===== src/rtl/serial_frame_defs.vh =====
// State encodings and parity-mode constants for the serial frame capture/transmit blocks.
`ifndef SERIAL_FRAME_DEFS_VH
`define SERIAL_FRAME_DEFS_VH
localparam logic [2:0] ST_WAIT_HI = 3'd0;
localparam logic [2:0] ST_IDLE    = 3'd1;
localparam logic [2:0] ST_DATA    = 3'd2;
localparam logic [2:0] ST_PARITY  = 3'd3;
localparam logic [2:0] ST_STOP    = 3'd4;
localparam int PARITY_MODE_EVEN   = 0;
localparam int PARITY_MODE_ODD    = 1;
`endif


===== src/rtl/serial_frame_capture_pkg.sv =====
// Shared types for the serial frame capture block.
package serial_frame_capture_pkg;
    `include "serial_frame_defs.vh"

    typedef enum logic [2:0] {
        S_WAIT_HI = ST_WAIT_HI,
        S_IDLE    = ST_IDLE,
        S_DATA    = ST_DATA,
        S_PARITY  = ST_PARITY,
        S_STOP    = ST_STOP
    } frame_state_t;
endpackage


===== src/rtl/sipo_shift_reg.sv =====
// LSB-first serial-in parallel-out register: first bit shifted in ends up in q[0].
module sipo_shift_reg #(
    parameter int DATA_W = 8
) (
    input  logic              clk,
    input  logic              rst,
    input  logic              shift_en,
    input  logic              d_in,
    output logic [DATA_W-1:0] q
);
    // Shift towards the LSB so bit 0 of the frame lands in q[0] after DATA_W shifts.
    always_ff @(posedge clk) begin
        if (rst) begin
            q <= '0;
        end else if (shift_en) begin
            q <= {d_in, q[DATA_W-1:1]};
        end else begin
            q <= q;
        end
    end
endmodule


===== src/rtl/serial_frame_capture.sv =====
// Reassembles start/data/parity/stop frames from a one-bit-per-clock stream into a valid/ready word buffer.
module serial_frame_capture
    import serial_frame_capture_pkg::*;
#(
    parameter int DATA_W     = 8,
    parameter int PARITY_EN  = 1,
    parameter int PARITY_ODD = 0
) (
    input  logic              clk,
    input  logic              rst,
    input  logic              d_in,
    input  logic              out_ready,
    output logic [DATA_W-1:0] word_out,
    output logic              word_valid,
    output logic              busy,
    output logic              parity_err,
    output logic              frame_err,
    output logic              overrun
);
    localparam int CNT_W = $clog2(DATA_W) + 1;
    localparam logic [CNT_W-1:0] LAST_BIT = CNT_W'(DATA_W - 1);

    frame_state_t      state_r;
    logic [CNT_W-1:0]  cnt_r;
    logic              par_bit_r;
    logic [DATA_W-1:0] shift_q_s;
    logic              shift_en_s;
    logic [DATA_W-1:0] word_r;
    logic              word_valid_r;
    logic              busy_r;
    logic              parity_err_r;
    logic              frame_err_r;
    logic              overrun_r;

    function automatic logic expected_parity(input logic [DATA_W-1:0] data);
        return (^data) ^ (PARITY_ODD != 0);
    endfunction

    // Data bits are shifted exactly while the FSM sits in DATA.
    always_comb begin
        shift_en_s = 1'b0;
        if (state_r == S_DATA) begin
            shift_en_s = 1'b1;
        end else begin
            shift_en_s = 1'b0;
        end
    end

    sipo_shift_reg #(.DATA_W(DATA_W)) u_sipo (
        .clk      (clk),
        .rst      (rst),
        .shift_en (shift_en_s),
        .d_in     (d_in),
        .q        (shift_q_s)
    );

    // Frame FSM, bit counter, output buffer and error pulses; busy tracks the state it enters.
    always_ff @(posedge clk) begin
        if (rst) begin
            state_r      <= S_WAIT_HI;
            cnt_r        <= '0;
            par_bit_r    <= 1'b0;
            word_r       <= '0;
            word_valid_r <= 1'b0;
            busy_r       <= 1'b0;
            parity_err_r <= 1'b0;
            frame_err_r  <= 1'b0;
            overrun_r    <= 1'b0;
        end else begin
            parity_err_r <= 1'b0;
            frame_err_r  <= 1'b0;
            overrun_r    <= 1'b0;
            if (word_valid_r && out_ready) begin
                word_valid_r <= 1'b0;
            end
            case (state_r)
                S_WAIT_HI: begin
                    if (d_in) begin
                        state_r <= S_IDLE;
                    end
                end
                S_IDLE: begin
                    if (!d_in) begin
                        state_r <= S_DATA;
                        cnt_r   <= '0;
                        busy_r  <= 1'b1;
                    end
                end
                S_DATA: begin
                    cnt_r <= cnt_r + CNT_W'(1);
                    if (cnt_r == LAST_BIT) begin
                        state_r <= (PARITY_EN != 0) ? S_PARITY : S_STOP;
                    end
                end
                S_PARITY: begin
                    par_bit_r <= d_in;
                    state_r   <= S_STOP;
                end
                S_STOP: begin
                    busy_r  <= 1'b0;
                    state_r <= d_in ? S_IDLE : S_WAIT_HI;
                    // A consume on this same edge frees the buffer, so a good frame still loads.
                    if (!d_in) begin
                        frame_err_r <= 1'b1;
                    end else if ((PARITY_EN != 0) && (par_bit_r != expected_parity(shift_q_s))) begin
                        parity_err_r <= 1'b1;
                    end else if (word_valid_r && !out_ready) begin
                        overrun_r <= 1'b1;
                    end else begin
                        word_r       <= shift_q_s;
                        word_valid_r <= 1'b1;
                    end
                end
                default: begin
                    state_r <= S_WAIT_HI;
                    busy_r  <= 1'b0;
                end
            endcase
        end
    end

    assign word_out   = word_r;
    assign word_valid = word_valid_r;
    assign busy       = busy_r;
    assign parity_err = parity_err_r;
    assign frame_err  = frame_err_r;
    assign overrun    = overrun_r;
endmodule


===== config.mk =====
export PLATFORM = asap7
export DESIGN_NAME = serial_frame_capture
export DESIGN_NICKNAME = d
export VERILOG_FILES = /design/src/rtl/serial_frame_capture_pkg.sv /design/src/rtl/sipo_shift_reg.sv /design/src/rtl/serial_frame_capture.sv
export VERILOG_INCLUDE_DIRS = /design/src /design/src/rtl
export SDC_FILE = /design/constraint.sdc
export NUM_CORES = 1
export LEC_CHECK = 0
export BUFFER_PORTS_ARGS = -buffer_cell BUFx2_ASAP7_75t_R
export CAP_MARGIN = 25
export CORE_MARGIN = 1.2
export CORE_UTILIZATION = 52
export CORNER = TC
export CTS_CLUSTER_DIAMETER = 20
export DETAILED_ROUTE_END_ITERATION = 10
export GPL_ROUTABILITY_DRIVEN = 0
export PLACE_DENSITY_LB_ADDON = 0.05
export SYNTH_ARGS = -nofsm -noshare
export SYNTH_HDL_FRONTEND = slang
export SYNTH_SLANG_ARGS = --single-unit

===== constraint.sdc =====
# times in ps, capacitances in fF
create_clock -name clk -period 280 [get_ports clk]
set_clock_uncertainty 10 [all_clocks]
set_input_delay 14 -clock clk [delete_from_list [all_inputs] [get_ports clk]]
set_output_delay 14 -clock clk [all_outputs]
set_load 0.5 [all_outputs]

---- Word-level counts from Yosys, hierarchy flattened ----
Index checks and enable logic that the tools add are counted.
word-level totals
  bits of input ports ..................... 4
  logic and storage cells ................. 57
  output and inout port bits .............. 13
  register bits ........................... 29
operators by class
  reductions and logical operators ........ 14
  mux-type cells .......................... 18
  $add $sub $neg .......................... 1
  equal/unequal tests ..................... 9
  bitwise operators ....................... 5
operators with widths
  kind                                                    count
  one-hot mux 3 bit (5 select lines)                      1
  2-to-1 mux 1 bit                                        11
  2-to-1 mux 3 bit                                        3
  one-hot mux 4 bit (2 select lines)                      1
  parity 8 bit                                            1
  equality test 3 x 2 -> 1 bit (second input constant)    2
  OR reduction 3 bit                                      2
  inverter 1 bit                                          5
  adder 4 x 1 -> 4 bit (second input constant)            1
  equality test 4 x 3 -> 1 bit (second input constant)    1
  2-to-1 mux 4 bit                                        1
  inequality test 2 bit (second input constant)           2
  AND reduction 2 bit                                     2
  AND reduction 4 bit                                     1
  OR reduction 4 bit                                      1
  equality test 3 x 1 -> 1 bit (second input constant)    1
  equality test 3 bit (second input constant)             1
  logical NOT 3 bit                                       1
  AND reduction 3 bit                                     1
  logical AND 1 bit                                       2
  inequality test 2 x 1 -> 1 bit (second input constant)  1
  one-hot mux 1 bit (2 select lines)                      1
  nonzero test 2 bit                                      1
  OR reduction 2 bit                                      1
  other kinds (2)                                         2

---- Longest topological paths before layout ----
Gate-level depths: netlist of the first run.
  depth in word-level cells ............... 6
  gate-level depth with buffers ........... 7
  gate-level depth less buffers ........... 6

---- Cells and area by module ----
Synthesis of the first run repeated with hierarchy kept, for this count alone.
second synthesis, totals
  cells, all modules ...................... 148
  area, all modules ....................... 19.260 um^2
by module, submodules not included
  module                cells each  times used  seq. area each (um^2)  area each (um^2)
  serial_frame_capture  112         1           6.124                  14.536
  sipo_shift_reg        36          1           2.333                  4.724

---- Worst setup path before layout of the first run ----
OpenSTA, ideal clock, no wires.
  path kind ............................... reg2reg
  from .................................... reg u_sipo.q[2]
  to ...................................... reg word_r[0], in the netlist word_out[0]
  cell stages (with the launch flop) ...... 8
  arrival ................................. 239.6 ps
  setup slack ............................. 10.2 ps
  path through ............................ DFFHQNx1 > XNOR2x2 > XNOR2x1 > XNOR2x1 > XNOR2x1 > BUFx6f > NAND2x2 > OA211x2
between the ends
  word-level cells in the longest chain between the ends .. 4
ends and longest elaborated chain
  item                           line                         RTL
  from (decl)                    sipo_shift_reg.sv:9          output logic [DATA_W-1:0] q
  from (signal assigned)         sipo_shift_reg.sv:16         q <= {d_in, q[DATA_W-1:1]};
  from (signal assigned)         sipo_shift_reg.sv:18         q <= q;
  parity 8 bit                   serial_frame_capture.sv:36   return (^data) ^ (PARITY_ODD != 0);
  inequality test 1 bit          serial_frame_capture.sv:105  end else if ((PARITY_EN != 0) && (par_bit_r != expected_parity(shift_q_s))) begin
  inverter 1 bit (no line)       n/a
  AND reduction 4 bit (no line)  n/a
  to (signal assigned)           serial_frame_capture.sv:110  word_r <= shift_q_s;
  to (decl)                      serial_frame_capture.sv:28   logic [DATA_W-1:0] word_r;
No other way between the ends.
A chain may end at the register's enable or synchronous reset.

---- Final worst setup path of the first run ----
  from .................................... reg u_sipo.q[4]
  to ...................................... reg word_r[6], in the netlist word_out[6]
Same word-level chain as after synthesis.

==> run summary, run 1 <==
The number of warnings reported in the yosys synthesis log is 1. The final critical-path required period is 277 ps. The M2 usage is 0.133. The synthesized netlist contains 24 unique library cells. The data arrival time of the critical path is 304 ps, and the deepest level of the CTS H-tree is 2. The category of the critical setup timing path is reg -> reg. In this run the horizontal extent of the chip is 8.45 um.

In this run the standard cell core region covers 34.0 um2. Buffers placed on the I/O ports in this run total 16. Based on the critical path, the design can be clocked at up to 3610 MHz. The most critical setup path has its endpoint at word_out[6]$_SDFFE_PP0P_. The min-delay analysis places its worst path in the category in -> reg. The floorplan has 21 rows. Setup repair after global routing could not meet its margin everywhere. The worst slew slack as a fraction of its limit was 0.816; the fraction of the mapped netlist area in compound gates was 0.219.

In this run, synthesis produced a sequential element count of 29. The flow ran to the end, and the final reports show no timing, DRC or antenna violations. No sink is reached through more buffers than the 2 on the longest clock path. Entering global routing, the biggest net connects 20 pins. After detailed routing, the average wire length per cell comes to 1.35 um. The number of CTS-inserted buffers was 5; the layout cell share with drive strength beyond 1 was 0.451. In the final design database the tool counted 178 nets. The first global-routing pass estimated 511 um of wire. Of all nets on the critical path, the largest fanout is 8. The count of final setup violators was 0; the post-route DRC violation count was 0. STA classifies the critical path endpoint as a flop. In the routed layout, each cell is associated on average with a via count of 5.67. The area taken by flip-flops and latches is 8.46 um2. For this design the static power due to leakage is 22.9 nW. Detailed routing placed a total of 124 um of wire on M3. The setup check on the worst reg-to-reg path leaves a slack of 3 ps. Tracing the worst setup path back leads to its startpoint at u_sipo.q[4]$_SDFFE_PP0P_. The simple-gate area share of the yosys netlist works out to 0.143.

A synthesized cell averages 0.134 um2. For the total die area, the log shows 71.5 um2. For this block, the via count after detailed routing is 1231. VDD sags by at most 0.00287 V. By area, the combinational part of the netlist is dominated by compound AO/OA/AOI/OAI gates. Fill cells in the final layout number 194. Final critical-path setup slack: 3.25 ps. The total of max-cap violations is 0.

In this run the critical register-to-register path is launched from u_sipo.q[4]$_SDFFE_PP0P_. For the synthesized instance count, the log shows 142. The endpoint identified for the worst register-to-register timing path is word_out[6]$_SDFFE_PP0P_. The depth of the most critical reg-to-reg path was 6. The tools report the buffer type at the clock tree root as BUFx2_ASAP7_75t_R.

The number of antenna diodes in the final layout is 0. The run gives 0 as the final-report max-slew violation count. Compared with the post-synthesis result, the final layout area differs by 18.8%. Wires add up to 294 um. The global routing M4 resource utilization is 0.0298.

The via count of the first global-routing pass was 1194; the I/O pin count was 17. Timing analysis after detailed placement gives a worst setup slack of -5.24 ps. Power spread over the standard cell area amounts to 10600 nW/um2. The run gives 49 ps as the clock network latency to the later pin of the worst-skew pair. The number of nets produced by synthesis was 146. After synthesis the cells add up to 19.1 um2.

The launching element type of the critical path is a flop. The worst path required time was 307 ps; the share of the yosys chip area belonging to registers was 0.444. The fraction of the cycle the final worst path needs works out to 0.988. In this run, the number of DRC markers left after iteration 0 of detailed routing was 14. The logs give 0.561 for the starting utilization of the core area and 138 um for the length of routed wiring on M2.

The run gives 0 as the total of cells resized after clock tree synthesis. The multi-input combinational cells in the finished layout cover a total of 8.40 um2. In the detailed route, the total length drawn on M4 is 24 um. The arithmetic-cell share of the synthesized area counting full adders, half adders and majority gates works out to 0.

Clock-pin slew was measured on the worst setup and hold paths at 27 ps. The wire-length estimate of the detail-placed layout is 210 um. The final hold violation count is 0.

TritonCTS built the clock tree. The count of nets left with antenna violations once routing finished came out at 0. The tools report the all-layer global routing usage as 0.0566. The first detailed-routing pass ran for 3 iterations. After global routing, the most crowded layer is M2. The accumulated negative setup slack is 0 ps, and the post-synthesis xor/xnor area fraction is 0.0696. The tools report the M3 routing resource usage after global routing as 0.0991. The count of clock tree sinks came out at 29. In the layout the commonest cells are BUFx2_ASAP7_75t_R (30), DFFHQNx1_ASAP7_75t_R (29), INVx1_ASAP7_75t_R (21). At the pin with the least slew margin, the transition time is 58.9 ps. Leaving out fill and tap cells, the most frequent cell in the layout is BUFx2_ASAP7_75t_R. For the remaining global-route overflow, the log shows 0.

The die span in y works out to 8.45 um.
-- final cells by class --
type / instances / area share
tap: 42 / 0.0541
timing repair buffer: 30 / 0.102
multi-input combinational: 78 / 0.371
sequential: 29 / 0.373
clock buffer: 8 / 0.0258
inverter: 30 / 0.0741
-- state kept, by name, indices dropped and copies added (netlist names) --
name / flops
u_sipo.q: 8
word_out: 8
cnt_r: 4
state_r: 3
busy: 1
frame_err: 1
overrun: 1
par_bit_r: 1
parity_err: 1
word_valid: 1
-- logic make-up after synthesis --
logic type,after synthesis
AO/OA/AOI/OAI,39
flip-flops,29
AND/OR/NAND/NOR,30
XOR/XNOR,8
buffers and inverters,36
-- layer usage --
metal | vias up | share of wire
M6 | 0 | 0
M3 | 47 | 0.42
M5 | 0 | 0.020
M4 | 12 | 0.082
M1 | 523 | -
M2 | 649 | 0.47
M7 | - | 0
-- synth_stat cells (all sizes together) --
master / count / area share
XNOR2: 7 / 0.061
AND3: 7 / 0.032
OAI22: 1 / 0.0077
AND2: 3 / 0.014
NAND2: 12 / 0.058
XOR2: 1 / 0.0084
AND4: 2 / 0.011
NOR2: 3 / 0.014
INV: 30 / 0.088
OR3: 2 / 0.0092
DFFHQN: 29 / 0.44
AO21: 12 / 0.055
OA211: 19 / 0.12
OA21: 4 / 0.021
OR4: 1 / 0.0054
AOI21: 2 / 0.012
BUF: 6 / 0.037
AO32: 1 / 0.0061
-- report_power, final --
group          internal (mW)  switching (mW)
Combinational         0.0180          0.0226
Sequential             0.127         0.00318
Clock                 0.0285          0.0398
-- how the worst min path moves through the flow --
stage / from / end / slack [ps] / cells past startpoint
final: rst / state_r[2]$_SDFFE_PP0P_ / 3 / 4
after global routing: rst / state_r[2]$_SDFFE_PP0P_ / 2 / 4
after CTS: rst / state_r[2]$_SDFFE_PP0P_ / 0.5 / 4
after detailed placement: rst / cnt_r[0]$_SDFFE_PP0P_ / 26 / 2
after global placement: rst / cnt_r[0]$_SDFFE_PP0P_ / 26 / 2
after floorplan: rst / cnt_r[0]$_SDFFE_PP0P_ / 1 / 1
-- metrics by stage --
stage	total power [mW]	hold slack (ps)	std cells	utilization	cell area (um2)
final	0.240	3.11	217	0.666	22.6
after global routing	0.246	2.25	217	0.666	22.6
after CTS	0.241	0.489	218	0.668	22.7
after detailed placement	0.172	26.1	202	0.631	21.4
after global placement	0.171	25.9	202	0.631	21.4
after floorplan	0.171	1.17	142	-	19.1
-- repair_timing --
action / CTS / global route
pin swaps: 1 / 7
hold buffers: 7 / 0
setup buffers: 0 / 0
endpoints found under the hold margin: 7 / 0
endpoints found under the setup margin: 9 / 9
cloned: 1 / 0
-- critical path, cell delays in order (launching register included) --
cell and delay [ps]:
DFFHQNx1_ASAP7_75t_R 61, XNOR2x2_ASAP7_75t_R 41, XNOR2x1_ASAP7_75t_R 23, XNOR2x1_ASAP7_75t_R 29
XNOR2x1_ASAP7_75t_R 39, NAND2x2_ASAP7_75t_R 29, OA211x2_ASAP7_75t_R 32
(Power assumes the default switching activity.)
==> inputs of run 2 (changes only) <==
- PLACE_DENSITY: not set -> 0.82
- PLACE_DENSITY_LB_ADDON: 0.05 -> not set
==> run 2 against run 1 <==
  * Flip-flop and latch count stayed put
  * Register-to-register slack barely moved
  * Worst hold slack gained 1.8 ps
  * Largest power group unchanged
  * First-iteration DRC count increased to 3.2 times the previous value
  * Count of clock-buffer cells in the layout stayed put
  * Maximum frequency is 0.13% lower
  * Die area unchanged
  * Wire length fell by 1.0%
  * Sequential share of layout area is 0.47 points lower
==> run summary, run 2 (same netlist as run 1, synthesis figures left out) <==
The worst setup path is launched from a flop. The die is 8.45 um wide. The tool flagged a number of max-cap violations equal to 0. Once layout is complete, the cells apart from fillers number 218. In this run the number of H-tree levels came out at 2. TritonCTS built the clock tree. Post-CTS repair changed the size of 0 cells. The routed layout has 1225 vias. The final hold violation count was 0. The clock network latency to the later pin of the worst-skew pair was 50 ps; the number of routed nets with antenna violations was 0. Including well taps, the total number of placed cells is 202. At the end of the flow, the number of nets in the layout was 179. The power density normalized to cell area came out at 11300 nW/um2. At the pin with the least slew margin, the transition time is 97.0 ps. The run gives 0 as the remaining global-route overflow. After detailed routing, the average wire length per cell comes to 1.33 um. The area growth from synthesis to layout is 20.4%. Setup repair after global routing could not meet its margin everywhere. The library cell used most frequently in the layout, excluding fill and tap cells, is DFFHQNx1_ASAP7_75t_R.

The buffer type at the clock tree root is BUFx2_ASAP7_75t_R. The first-pass GRT wire length was 501 um. The achievable clock frequency was 3610 MHz; the pre-CTS worst setup slack was -2.41 ps. The run finished with clean final reports.

The worst setup path is captured at a flop. The final non-filler cell area was 22.9 um2; the final critical-path required period was 277 ps. After layout, the worst setup slack is 2.87 ps. The die covers 71.5 um2. For this run, design rule violations remaining after detail routing come to 0.

The count of input and output buffers is 16. For the first-iteration detailed-routing DRC count, the log shows 45. Category of the critical setup timing path: reg -> reg.

Total power for the finished layout comes to 259 uW. After detailed placement, the total cell area comes to 21.4 um2. In this run the worst path has a maximum fanout of 8. The count of final setup violators was 0.

For this design the static power due to leakage is 23.4 nW. For the all-layer global routing usage, the log shows 0.0573. Summed over all nets, the half-perimeter wirelength after detailed placement is 212 um. Counting every sink on the clock net gives 29.

The largest net degree at the start of global routing came out at 18. Number of CTS-inserted buffers: 5. Hold timing on the final database bottoms out at a slack of 4.94 ps. The die is 8.45 um tall. The number of buffers on the longest clock path is 2, and the via count of the first global-routing pass is 1184. The tools report the number of diodes added for antenna fixing as 0. Using the TritonRoute via totals, the vias-per-cell ratio works out to 5.62.

The row count was 21; the core area was 34.0 um2. For the worst-case vdd ir drop, the log shows 0.00292 V. The library cells used most frequently in the layout, excluding fill and tap cells, are DFFHQNx1_ASAP7_75t_R (29), BUFx2_ASAP7_75t_R (28), INVx1_ASAP7_75t_R (21). The layout cell share with drive strength beyond 1 was 0.455. The fraction of the cycle the final worst path needs is 0.990, and the final-report max-slew violation count is 0. The run gives 0.697 as the worst slew slack as a fraction of its limit. The run gives 291 um as the wire length reported by the detailed router. The run gives 0.561 as the starting utilization of the core area. The I/O pin count is 17, and the clock-pin transition on the worst setup and hold timing paths is 28 ps.

The tightest min-delay check is of the in -> reg type. Data on the critical path arrives at its endpoint at 306 ps. The first detailed-routing pass ran for 3 iterations.

The tools report the worst path required time as 309 ps.
## run 2: changes by cell type in the layout (fill, tap and decap cells not counted), sizes merged
cell and change:
BUF +1
## run 2: through the flow
stage | util | TNS (ps)
floorplan | - | 0
global placement | 0.631 | 0
detailed placement | 0.631 | -15.8
CTS | 0.675 | 0
global route | 0.675 | -37.9
finish | 0.675 | 0
## run 2: layer usage
layer  global-route usage  wire length (um)  up-vias  part of all wire
M4                 0.0310                25       16             0.086
M3                  0.108               140       56              0.48
M1                      -                 -      526                 -
M7                      0                 0        -                 0
M5                 0.0274                13        0             0.045
M2                  0.117               111      627              0.38
M6                      0                 0        0                 0
## run 2: path summary, 6_finish.rpt
kind / start / end / slack, ps / depth (start not counted)
setup / recovery: u_sipo.q[4]$_SDFFE_PP0P_ / word_out[7]$_SDFFE_PP0P_ / 3 / 6
hold / removal: d_in / frame_err$_SDFF_PP0_ / 5 / 4
setup reg to reg: u_sipo.q[4]$_SDFFE_PP0P_ / word_out[7]$_SDFFE_PP0P_ / 3 / 6
hold reg to reg: cnt_r[2]$_SDFFE_PP0P_ / cnt_r[2]$_SDFFE_PP0P_ / 64 / 2
## run 2: where the power goes
group | internal, mW | leakage, nW | switching [mW] | total (mW)
Clock | 0.0459 | 0.921 | 0.0421 | 0.0880
Combinational | 0.0181 | 16.1 | 0.0223 | 0.0405
Sequential | 0.127 | 6.39 | 0.00323 | 0.131
Total | 0.191 | 23.4 | 0.0677 | 0.259
## run 2: area by class of cell
cell class | instances | area [um2]
Clock buffer | 8 | 0.802
Timing Repair Buffer | 31 | 2.38
Inverter | 30 | 1.68
Sequential cell | 29 | 8.46
Multi-Input combinational cell | 78 | 8.40
Tap cell | 42 | 1.22
Fill cell | 162 | 11.1
## run 2: critical path, stage by stage (launching register included)
cell	delay, ps
DFFHQNx1_ASAP7_75t_R	61
XNOR2x2_ASAP7_75t_R	40
XNOR2x1_ASAP7_75t_R	23
XNOR2x1_ASAP7_75t_R	29
XNOR2x1_ASAP7_75t_R	38
NAND2x2_ASAP7_75t_R	31
OA211x2_ASAP7_75t_R	33
## run 2: what timing repair did
action	4_1_cts	5_1_grt
endpoints found under the setup margin	9	8
gates cloned	1	0
endpoints found under the hold margin	8	0
pin swaps	1	9
setup buffers	0	0
hold buffers	7	0
